<file path="src/rtl/csr_row_streamer.sv">
// Streams a 4x4 CSR weight matrix row by row to the sparse MVM engine,
// dropping entries whose column has no spike and closing each row with an EOR beat.
module csr_row_streamer #(
  parameter int MAX_NNZ = 16,
  parameter int VAL_W   = 8
) (
  input  logic             clk,
  input  logic             rst_n,
  input  logic             wr_en,
  input  logic             wr_sel,
  input  logic [3:0]       wr_addr,
  input  logic [VAL_W+1:0] wr_data,
  input  logic             start,
  input  logic [3:0]       spike_train,
  input  logic             out_ready,
  output logic             out_valid,
  output logic [1:0]       out_row,
  output logic [1:0]       out_col,
  output logic [VAL_W-1:0] out_value,
  output logic             out_eor,
  output logic             busy,
  output logic             done,
  output logic             err
);

  localparam int ADDR_W = $clog2(MAX_NNZ);
  localparam int PTR_W  = $clog2(MAX_NNZ + 1);

  typedef enum logic [1:0] {IDLE, CHECK, STREAM, DONE} state_t;

  state_t             state, state_next;
  logic [VAL_W+1:0]   ent [MAX_NNZ];
  logic [PTR_W-1:0]   rp  [5];
  logic [3:0]         spk;
  logic [1:0]         row;
  logic [PTR_W-1:0]   ptr;

  logic [PTR_W-1:0]   row_end;
  logic [VAL_W+1:0]   cur_ent;
  logic               have_ent;
  logic               hit;
  logic               table_ok;

  assign row_end  = rp[3'({1'b0, row}) + 3'd1];
  assign cur_ent  = ent[ptr[ADDR_W-1:0]];
  assign have_ent = (ptr < row_end);
  assign hit      = spk[cur_ent[VAL_W+1:VAL_W]];
  assign table_ok = (rp[0] == '0) && (rp[1] >= rp[0]) && (rp[2] >= rp[1]) &&
                    (rp[3] >= rp[2]) && (rp[4] >= rp[3]) &&
                    (rp[4] <= PTR_W'(MAX_NNZ));

  assign busy = (state != IDLE);
  assign done = (state == DONE);

  // Matrix store only accepts writes while idle so a running stream sees a frozen table.
  always_ff @(posedge clk or negedge rst_n) begin
    if (!rst_n) begin
      for (int i = 0; i < MAX_NNZ; i++) ent[i] <= '0;
      for (int i = 0; i < 5; i++) rp[i] <= '0;
    end else if (wr_en && state == IDLE) begin
      if (!wr_sel) begin
        ent[wr_addr[ADDR_W-1:0]] <= wr_data;
      end else if (wr_addr <= 4'd4) begin
        rp[wr_addr[2:0]] <= wr_data[PTR_W-1:0];
      end
    end
  end

  always_ff @(posedge clk or negedge rst_n) begin
    if (!rst_n) begin
      state <= IDLE;
      spk   <= '0;
      row   <= '0;
      ptr   <= '0;
      err   <= 1'b0;
    end else begin
      state <= state_next;
      case (state)
        IDLE: if (start) begin
          spk <= spike_train;
          row <= '0;
          ptr <= rp[0];
          err <= 1'b0;
        end
        CHECK: if (!table_ok) err <= 1'b1;
        STREAM: begin
          if (have_ent) begin
            // A skipped entry advances without a handshake.
            if (!hit || out_ready) ptr <= ptr + 1'b1;
          end else if (out_ready && row != 2'd3) begin
            row <= row + 1'b1;
          end
        end
        default: ;
      endcase
    end
  end

  always_comb begin
    state_next = state;
    out_valid  = 1'b0;
    out_row    = '0;
    out_col    = '0;
    out_value  = '0;
    out_eor    = 1'b0;
    case (state)
      IDLE:  if (start) state_next = CHECK;
      CHECK: state_next = table_ok ? STREAM : DONE;
      STREAM: begin
        if (have_ent) begin
          if (hit) begin
            out_valid = 1'b1;
            out_row   = row;
            out_col   = cur_ent[VAL_W+1:VAL_W];
            out_value = cur_ent[VAL_W-1:0];
          end
        end else begin
          out_valid = 1'b1;
          out_row   = row;
          out_eor   = 1'b1;
          if (out_ready && row == 2'd3) state_next = DONE;
        end
      end
      DONE:  state_next = IDLE;
      default: state_next = IDLE;
    endcase
  end

endmodule

</file>
<file path="config.mk">
export PLATFORM = asap7
export DESIGN_NAME = csr_row_streamer
export DESIGN_NICKNAME = d
export VERILOG_FILES = /design/src/rtl/csr_row_streamer.sv
export SDC_FILE = /design/constraint.sdc
export NUM_CORES = 1
export LEC_CHECK = 0
export BUFFER_PORTS_ARGS = -buffer_cell BUFx2_ASAP7_75t_R
export CORE_MARGIN = 0.5
export CORE_UTILIZATION = 40
export CORNER = TC
export CTS_CLUSTER_SIZE = 40
export DETAILED_ROUTE_END_ITERATION = 8
export GPL_ROUTABILITY_DRIVEN = 1
export SLEW_MARGIN = 25
export SYNTH_ARGS = -nofsm -noshare
export SYNTH_HDL_FRONTEND = slang
export SYNTH_SLANG_ARGS = --single-unit
</file>
<file path="constraint.sdc">
# times in ps, capacitances in fF
create_clock -name clk -period 490 [get_ports clk]
set_input_delay 24.5 -clock clk [delete_from_list [all_inputs] [get_ports clk]]
set_output_delay 24.5 -clock clk [all_outputs]
set_load 3 [all_outputs]
</file>
### Yosys cells after proc, flatten, opt, wreduce, memory -nomap -nowiden

Cells that the tools add are included.

* bits in writable memories: 0
* memories: 0
* input port bits: 24
* output and inout port bits: 17
* latch bits: 0
* logic and storage cells: 128
* register bits: 199
* memory bits (read-only): 0

* order comparisons: 14
* equality and inequality tests: 12
* reduce and logical (&&, ||, !) cells: 24
* mux-type cells: 44
* div/mod/pow operators: 0
* bitwise gates (word level): 5
* shift-type cells: 0
* add/subtract/negate cells: 3
* $mul: 0

Operators by type and width (number)
* bitwise mux 160 bit: 1
* binary-select mux 10 bit (select 4 bit): 1
* demux 10 bit (select 4 bit): 1
* 2-to-1 mux 10 bit: 3
* 2-to-1 mux 5 bit: 6
* bitwise mux 25 bit: 1
* 2-to-1 mux 2 bit: 12
* 2-to-1 mux 8 bit: 3
* >= comparator 5 bit: 4
* inequality test 2 bit (second input constant): 8
* binary-select mux 5 bit (select 3 bit): 1
* demux 5 bit (select 3 bit): 1
* >= comparator 5 bit (second input constant): 2
* logical AND 1 bit: 10
* NOT 4 -> 5 bit: 2
* one-hot mux 5 bit (2 select lines): 1
* 2-to-1 mux 1 bit: 9
* AND reduction 3 bit: 3
* >= comparator 4 bit (second input constant): 2
* NOT 3 -> 4 bit: 2
* one-hot mux 2 bit (4 select lines): 1
* AND reduction 4 bit: 2
* == test 2 bit (second input constant): 3
* nonzero test 2 bit: 3
* 19 further kinds: 20

### Depth between registers and ports, before layout

Gate-level depths: netlist (run 1).

* depth after elaboration: 11
* gate-level depth with buffers: 10
* mapped depth without buffers: 8

### Least setup slack after synthesis (run 1)

No wires, ideal clock.

* path type: register to output
* start point: register ptr[0]
* end point: output out_col[0]
* setup slack: 120.7 ps
* arrival time: 344.8 ps
* cell stages (with the launch flop): 10
* cells stage by stage: DFFASRHQNx1 -> BUFx3 -> AND2x2 -> AO21x1 -> AO22x1 -> OA33x2 -> OA21x2 -> AOI22x1 -> NOR2x1 -> OA21x2

* word-level cells in the longest chain between the ends: 9

Ends and longest elaborated chain
* from (decl): line 36 `logic [PTR_W-1:0] ptr;`
* from (signal assigned): line 82 `ptr <= rp[0];`
* from (signal assigned): line 89 `if (!hit || out_ready) ptr <= ptr + 1'b1;`
* NOT 4 -> 5 bit (implied by the code): line 45 `assign cur_ent = ent[ptr[ADDR_W-1:0]];`
* binary-select mux 10 bit (select 4 bit): line 45
* 2-to-1 mux 10 bit (implied by the code) (2 in series): line 45
* binary-select mux 1 bit (select 2 bit): line 47 `assign hit = spk[cur_ent[VAL_W+1:VAL_W]];`
* 2-to-1 mux 1 bit (implied by the code): line 47
* 2-to-1 mux 2 bit: line 111 `if (hit) begin`
* 2-to-1 mux 2 bit (*): line 110 `if (have_ent) begin`
* 2-to-1 mux 2 bit (*): line 106 `case (state)`
* to (decl): line 18 `output logic [1:0] out_col,`

Mark *: on every way between the ends. The rest lies on a longest branch, timed or not. The select of a mux whose other input is x is not followed.

### Final worst setup path (run 1)

* start point: register ptr[0]
* end point: output out_value[4]

* word-level cells in the longest chain between the ends: 9

Ends and longest elaborated chain
* NOT 4 -> 5 bit (implied by the code): line 45
* binary-select mux 10 bit (select 4 bit): line 45
* 2-to-1 mux 10 bit (implied by the code) (2 in series): line 45
* binary-select mux 1 bit (select 2 bit): line 47
* 2-to-1 mux 1 bit (implied by the code): line 47
* 2-to-1 mux 8 bit: line 111
* 2-to-1 mux 8 bit (*): line 110
* 2-to-1 mux 8 bit (*): line 106
* to (decl): line 19 `output logic [VAL_W-1:0] out_value,`

Marked as above.

==> results by stage, run 1 <==
GRT:
- The number of global-route vias before repair was 9879.
- Entering global routing, the biggest net connects 134 pins.
- The routing usage on M3 is 0.1868.
- The sum of overflow across all layers after global routing is 0.
- In the global route stage, M2 resource usage came out at 0.2614.
- The most congested layer reported by global routing is M2.
- The M4 track demand over resource is 0.02403.
- Across every metal layer, demand over resource in global routing totals 0.09957.
- The first-pass GRT wire length is 5.607 mm.

Power:
- The worst-case IR drop observed on VDD is 3.963 mV.
- The cell-internal power is 1.533 mW.
- In this run the power spent charging and discharging nets is 0.8937 mW.
- In this run the power density over the cells is 13170 nW/um2.
- Of the total power, the clock network draws 0.153.
- The share of power burned in combinational logic is 0.477.
- Of the total power, the share spent switching nets is 0.3682.
- The fraction of power consumed by sequential logic is 0.370.
- In this run the static leakage power is 139.0 nW.

Clock network:
- The source-to-sink clock delay at the later pin of the worst-skew pair is 90 ps.
- The clock slew at the register clock pins of the worst setup and hold paths is 20 ps.
- The CTS buffer count is 17.
- The CTS tree is done.
- The tree is rooted in a BUFx4_ASAP7_75t_R.
- In this run the number of H-tree levels came out at 4.
- No sink is reached through more buffers than the 2 on the longest clock path.
- The clock drives between 150 and 200 sinks.

Yosys:
- The share of synthesized area occupied by flip-flops and latches is 0.4648.
- By area the synthesized netlist is led by DFFASRHQNx1_ASAP7_75t_R (46%), AO21x1_ASAP7_75t_R (8.9%), OA21x2_ASAP7_75t_R (8.0%).
- The per-instance average area after synthesis is 0.1404 um2.
- The count of distinct cell types in the synthesized netlist is 38.
- Of the post-synthesis cell area, the dominant cell type holds 0.4648.
- The count of warnings emitted by yosys is 1.
- Counting every instance in the synthesized netlist gives 1156.
- The flip-flop and latch count after synthesis is 199.
- The largest total area in the synthesized netlist belongs to DFFASRHQNx1_ASAP7_75t_R.
- The mapped cell area is 162.3 um2.

Setup path:
- The destination of the worst register-to-register timing path is ptr[4].
- The kind of launch point of the worst setup path is a flop.
- The worst register-to-register path begins at ptr[0].
- For the worst flop-to-flop path, the logic depth is 11.
- The highest net fanout along the worst path is between 60 and 70.
- Data on the critical path is required at its endpoint by 466 ps.
- STA classifies the critical path endpoint as a primary output.
- By startpoint and endpoint, the worst setup path is classified as reg2out.
- For the worst setup path, the data arrival time is approximately 510 ps.
- The reg2reg setup slack is 84 ps.

STA:
- The portion of the clock cycle consumed by the worst path in the final layout is 1.090.
- The transition time of the tightest slew-check pin is about 210 ps.
- For the finished layout, the period the worst path requires is 533.9 ps.
- Timing would allow up to 1.873 GHz.
- The worst-case setup margin in the final layout is -43.95 ps.
- The max-slew violation count is 0.
- Setup violations remaining at the end of the flow were counted as 8.
- The sum of negative setup slack is -261.0 ps.
- Setup repair after global routing could not meet its margin everywhere.
- The count of endpoints failing hold in the final timing report was 0.
- Measured against its own limit, the worst slew margin works out to 0.3346.
- The worst clock skew is between 7 and 8 ps.

Placed design:
- The count of buffers from port buffering is 40.
- The placer's final routability congestion estimate is 0.5584.
- The placed instance area is between 150 and 200 um2.
- Summed over all nets, the half-perimeter wirelength after detailed placement is 2.295 mm.

Outcome:
- The checks that failed: negative setup slack.
- The flow ran to the end, but the final reports show violations.

Finish:
- Summing all multi-input logic gate instances after layout gives between 70 and 80 um2.
- The share of cells above drive strength 1 is 0.3090.
- The area growth from synthesis to layout is 13.53%.
- The diode insertion count for antenna repair is 0.
- The post-layout utilization of the core is 0.4591.
- After filler insertion, the fill cell instance count of the layout stands at 2018.
- The finished layout cell area is 184.3 um2.
- In the layout the commonest cells are DFFASRHQNx1_ASAP7_75t_R (199), TIEHIx1_ASAP7_75t_R (199), AO21x1_ASAP7_75t_R (165), OA21x2_ASAP7_75t_R (128), NAND2x1_ASAP7_75t_R (126).
- The sequential cell area is 75.44 um2.
- The net count of the finished layout is 1409.

Routing:
- The first routing iteration left just over 300 violations.
- The ratio of routed vias to standard cells is approximately 7.4.
- The number of iterations in the first detailed-routing pass is 4.
- The number of DRC violations after detailed routing is 0.
- The detail route stage leaves a number of antenna-violating nets equal to 0.
- After detailed routing, the average wire length per cell comes to 2.380 um.
- After detailed routing, the total wire length is 3.679 mm.
- The number of vias after detailed routing is ~11000.

Die:
- The floorplan step defined a die boundary enclosing 447.0 um2.
- The starting density of the core is 0.4044.
- 41 I/O pins were placed.
- In this run the vertical extent of the chip is between 20 and 25 um.
- The floorplan has 74 rows.
- The die is between 20 and 25 um wide.
- After floorplanning, the core was sized to cover 401.4 um2.

Min path:
- The type of the tightest min-delay check is in2reg.
- For hold timing, the worst endpoint is spk[2].
- The startpoint of the tightest hold check path is spike_train[2].
- The worst hold path was traced through 5 stages.

Run:
- Max-cap violations in this run came to 0.
## worst max path at each step
stage	depth (start not counted)	from	endpoint
final	11	ptr[0]	out_value[4]
after global routing	11	ptr[0]	out_row[1]
after CTS	11	ptr[0]	out_col[0]
after detailed placement	10	ptr[0]	out_value[3]
after global placement	10	ptr[0]	out_value[4]
after floorplan	9	ptr[0]	out_col[0]
## power by group through the flow
stage | logic [mW] | clock network [mW] | registers (mW)
finish | 1.16 | 0.370 | 0.898
detailed placement | 1.09 | 0 | 0.912
floorplan | 0.981 | 0 | 0.886
global placement | 1.09 | 0 | 0.913
CTS | 1.14 | 0.377 | 0.899
global route | 1.21 | 0.390 | 0.910
## layer usage
metal  part of all wire  routed length, um
M5                0.013                 46
M7                    0                  0
M4                0.085                312
M2                 0.43               1587
M6                    0                  0
M3                 0.47               1733
## state kept, by name, summed over array words and instances, names as in the netlist
register,count
rp,25
row,2
spk,4
ptr,5
state,2
ent,160
err,1
## cell type report
| class | count | area share |
|---|---|---|
| tie | 199 | 0.04724 |
| multi-input combinational | 794 | 0.4159 |
| sequential | 199 | 0.4094 |
| clock inverter | 13 | 0.01211 |
| inverter | 68 | 0.01630 |
| timing repair buffer | 106 | 0.05547 |
| clock buffer | 19 | 0.02018 |
| tap | 148 | 0.02342 |
## cell usage after synthesis (all sizes together)
| library cell | instances |
|---|---|
| TIEHI | 1 |
| OR4 | 13 |
| OA211 | 54 |
| OA22 | 2 |
| OA21 | 128 |
| AND2 | 73 |
| AO33 | 1 |
| DFFASRHQN | 199 |
| XOR2 | 1 |
| AOI22 | 6 |
| NAND2 | 127 |
| INV | 68 |
| BUF | 95 |
| OA222 | 2 |
| MAJ | 8 |
| AND3 | 14 |
| OAI22 | 4 |
| AOI211 | 3 |
| AND4 | 7 |
| AO22 | 6 |
| OA221 | 2 |
| OR3 | 29 |
| NOR2 | 112 |
| OA33 | 2 |
| AOI21 | 4 |
| OR5 | 1 |
| NOR3 | 3 |
| OR2 | 13 |
| AO21 | 166 |
| OAI21 | 12 |
## cells by family (layout without fill, tap and decap cells)
group                      Yosys count  in the layout  share of synthesized area
AOI/OAI and AO/OA                  392            392                     0.2469
xor gates and xnor gates             1              1                  0.0009881
adders and majority gates            8              8                   0.006468
buffers and inverters              163            206                    0.06522
DFF                                199            199                     0.4648
other                                1            199                  0.0002695
and+or+nand+nor                    392            393                     0.2154
## timing repair
item,CTS,global route
pin swaps,3,7
cloned,3,0
gates resized for setup,20,15
hold endpoints to repair,389,60
setup endpoints to repair,12,12
setup buffers,5,0
hold buffers,33,4
## per-stage QoR
stage	cells	setup WS [ps]	hold slack, ps	power, mW
5_1_grt	1546	-13.69	0.3097	2.510
6_report	1546	-43.95	5.518	2.427
3_3_place_gp	1466	64.26	51.30	2.000
3_5_place_dp	1466	56.46	51.87	2.002
4_1_cts	1539	0.09359	0.5011	2.418
2_1_floorplan	1354	120.7	3.337	1.867
## worst max-delay path: stages, from the launching register on
cell and delay [ps]:
DFFASRHQNx1_ASAP7_75t_R 66, BUFx6f_ASAP7_75t_R 28, BUFx6f_ASAP7_75t_R 20, BUFx10_ASAP7_75t_R 27, AND2x2_ASAP7_75t_R 55, AO21x1_ASAP7_75t_R 22, OR2x2_ASAP7_75t_R 22, OA211x2_ASAP7_75t_R 34
OR3x1_ASAP7_75t_R 36, INVx1_ASAP7_75t_R 15, OA21x2_ASAP7_75t_R 24, BUFx6f_ASAP7_75t_R 17
No activity file was read; power rests on OpenSTA's default activity.
==> run 2: changes to the inputs <==
SETUP_SLACK_MARGIN = 20.0   (was unset)
==> run 2 against run 1 <==
Against the previous run: the flow still finishes with violations (negative setup slack); flip-flop and latch count unchanged; sequential power about the same; non-clock buffer count is the same; wire length hardly changed; die area did not move; sequential share of layout area is 0.058 points lower; worst hold slack got worse by 0.44 ps; design area is 0.14% higher; first-iteration DRC count decreased by 2.0%; clock power about the same; clock skew rose by 0.19 ps; register-to-register slack better by 2 ps; critical endpoint unchanged; highest routed layer unchanged.
==> results by stage, run 2 (synthesis gave the netlist of run 1 again) <==
Placed design:
- In this run the tool buffered the top-level ports with 40 buffer cells.
- The placed instance area is ~170 um2.
- At the end of routability-driven placement, the weighted congestion stood at 0.5584.
- Once detailed placement completed, the half-perimeter wirelength came to 2.295 mm.
- The number of cells in the design after placement is 1466.

Finish:
- The finished layout cell area is 184.5 um2.
- The number of nets in the layout is about 1400.
- The largest registers in the layout are ent x160, rp x25, ptr x5.
- The register with the most flip-flops in the layout has 160 of them.
- The number of inserted filler cells in the final layout is just over 2000.
- The post-route non-filler standard cell count is 1546.
- Leaving out fill and tap cells, the most frequent cells in the layout are DFFASRHQNx1_ASAP7_75t_R (199), TIEHIx1_ASAP7_75t_R (199), AO21x1_ASAP7_75t_R (165), OA21x2_ASAP7_75t_R (128), NAND2x1_ASAP7_75t_R (126).
- The diode insertion count for antenna repair is 0.
- The layout overhead on the synthesized area is 13.69%.
- More flip-flops sit in one register than any other, and that register is ent.
- In the final layout, the share of cells above drive strength 1 is 0.3090.
- Measured on the finished design, the core utilization comes to 0.4598.

Clock network:
- TritonCTS built the clock tree.
- The buffer levels on the longest clock path is 2.
- The source-to-sink clock delay at the later pin of the worst-skew pair is 90 ps.
- The clock drives ~200 sinks.
- Counting the buffers created by CTS gives 17.
- The buffer cell driving the clock tree root is BUFx4_ASAP7_75t_R.
- After clock tree synthesis, the clock-pin slew on the worst setup and hold paths is 20 ps.
- In this run the number of H-tree levels came out at 4.

Setup path:
- The depth of the worst register-to-register path is 11.
- The startpoint identified for the worst register-to-register timing path is ptr[0].
- Data arrives at the worst endpoint at 514 ps.
- The highest net fanout along the worst path is 62.
- The reg2reg setup slack is between 80 and 90 ps.
- The critical path starts at ptr[0].
- The kind of capture point of the worst setup path is a primary output.
- The kind of launch point of the worst setup path is a flop.
- The setup path with the least slack is of type reg2out.
- The data required time of the critical path is 466 ps.
- In this run the critical register-to-register path is captured at ptr[4].

Outcome:
- The checks that failed: negative setup slack.
- The run finished, with violations left.

Run:
- The total of max-cap violations is 0.

Power:
- The power density over the cells is 13170 nW/um2.
- The static leakage is 139.8 nW.
- IR analysis of the VDD net gives a maximum drop of 3.961 mV.

Routing:
- The total wirelength of the detailed-routed design is between 3 and 4 mm.
- Across all layers, the routed design uses about 11000 vias.
- The number of nets with antenna violations after routing is 0.
- After the first detailed-routing iteration, the DRC count stood at 298.
- The number of DRC violations after detailed routing is 0.
- In the final routing, the length of wire on M2 measures 1.590 mm.
- The routed design uses about 300 um of M4 wire.
- After detailed routing, the number of vias per cell comes to 7.411.
- The detailed-routed wire length on M3 is 1.738 mm.
- The highest metal layer carrying signal wires in the routed design is M5.
- The wire length per cell after detailed routing is about 2.4 um.
- The number of iterations in the first detailed-routing pass is 4.

STA:
- The max-slew violation count is 0.
- Setup repair after global routing could not meet its margin everywhere.
- The count of endpoints failing hold in the final timing report was 0.
- After layout, the minimum clock period comes to 538.5 ps.
- Across all setup checks in the final design, the least slack found is -48.51 ps.
- For this run, the top clock speed supported by timing is 1.857 GHz.
- The transition time of the tightest slew-check pin is 212.8 ps.
- The headroom to the max-slew limit is 0.3349.
- The number of setup violations in the final report is 8.
- The worst clock skew is 7.209 ps.
- The portion of the clock cycle consumed by the worst path in the final layout is 1.099.
- In the final timing run, aggregate negative setup slack is -301.2 ps.

Die:
- In this run the core area contains 74 standard-cell rows.
- The starting density of the core is 0.4044.
- The die extent in y is 21.14 um.
- The number of placed I/O pins is 41.
- The die span in x is 21.14 um.
- The floorplan die area is 447.0 um2.
- The core area is 401.4 um2.

Min path:
- The worst hold path passes through 5 cells.
- The worst hold path belongs to the class in2reg.
- The startpoint identified for the worst hold timing path is spike_train[2].
- The worst hold path endpoint is spk[2].

GRT:
- The number of global-route vias before repair came to 9902.
- For this run, the total global-route usage over all layers was measured as 0.09985.
- The maximum number of pins on one net before global-route repair is 134.
- The first global-routing pass estimated 5.621 mm of wire.
- The sum of overflow across all layers after global routing is 0.
[run 2: per-layer routing]
| layer | track usage | vias to the layer above |
|---|---|---|
| M1 | - | 4158 |
| M2 | 0.2618 | 6653 |
| M3 | 0.1877 | 594 |
| M4 | 0.02403 | 52 |
| M5 | 0.01901 | 0 |
| M6 | 0 | 0 |
| M7 | 0 | - |
[run 2: where the power goes]
| part | switching, mW | total (mW) | leakage (nW) | internal [mW] |
|---|---|---|---|---|
| sequential | 0.149 | 0.898 | 39.6 | 0.750 |
| clock | 0.197 | 0.370 | 7.23 | 0.173 |
| combinational | 0.549 | 1.16 | 93.0 | 0.613 |
[run 2: repair_timing]
action / in CTS / in global routing
gates cloned: 3 / 0
setup buffers: 5 / 0
hold buffers: 33 / 4
setup endpoints to repair: 12 / 12
gates resized for setup: 37 / 2
endpoints found under the hold margin: 389 / 60
pin swaps: 6 / 3
[run 2: per-stage QoR]
stage | power (mW) | hold slack [ps] | worst slack, ps
after floorplan | 1.867 | 3.337 | 120.7
after global placement | 2.000 | 51.30 | 64.26
after detailed placement | 2.002 | 51.87 | 56.46
after CTS | 2.432 | 0.5011 | 0.5795
after global routing | 2.514 | 0.1131 | -11.69
final | 2.431 | 5.079 | -48.51
[run 2: final cells by class]
| type | count | area [um2] | share of cell area |
|---|---|---|---|
| flip-flops and latches | 199 | 75.44 | 0.4088 |
| well taps | 148 | 4.316 | 0.02339 |
| repair buffers | 106 | 10.42 | 0.05650 |
| tie cells | 199 | 8.704 | 0.04717 |
| multi-input cells | 794 | 76.69 | 0.4156 |
| inverters | 68 | 3.003 | 0.01628 |
| clock buffers | 19 | 3.718 | 0.02015 |
| clock inverters | 13 | 2.231 | 0.01209 |
[run 2: critical path, stage by stage (launching register included)]
cell and delay [ps]:
DFFASRHQNx1_ASAP7_75t_R 66, BUFx6f_ASAP7_75t_R 27, BUFx4f_ASAP7_75t_R 22, BUFx10_ASAP7_75t_R 28, AND2x2_ASAP7_75t_R 55, AO21x1_ASAP7_75t_R 22, OR2x2_ASAP7_75t_R 22, OA211x2_ASAP7_75t_R 34
OR3x1_ASAP7_75t_R 36, INVx1_ASAP7_75t_R 14, OA21x2_ASAP7_75t_R 24, BUFx6f_ASAP7_75t_R 17
[run 2: how the worst max path moves through the flow]
stage                         endpoint  slack [ps]  cells after the start
after floorplan             out_col[0]         121                      9
after global placement    out_value[4]          64                     10
after detailed placement  out_value[3]          56                     10
after CTS                   out_row[1]         0.6                     11
after global routing        out_row[1]         -12                     11
final                     out_value[4]         -49                     11
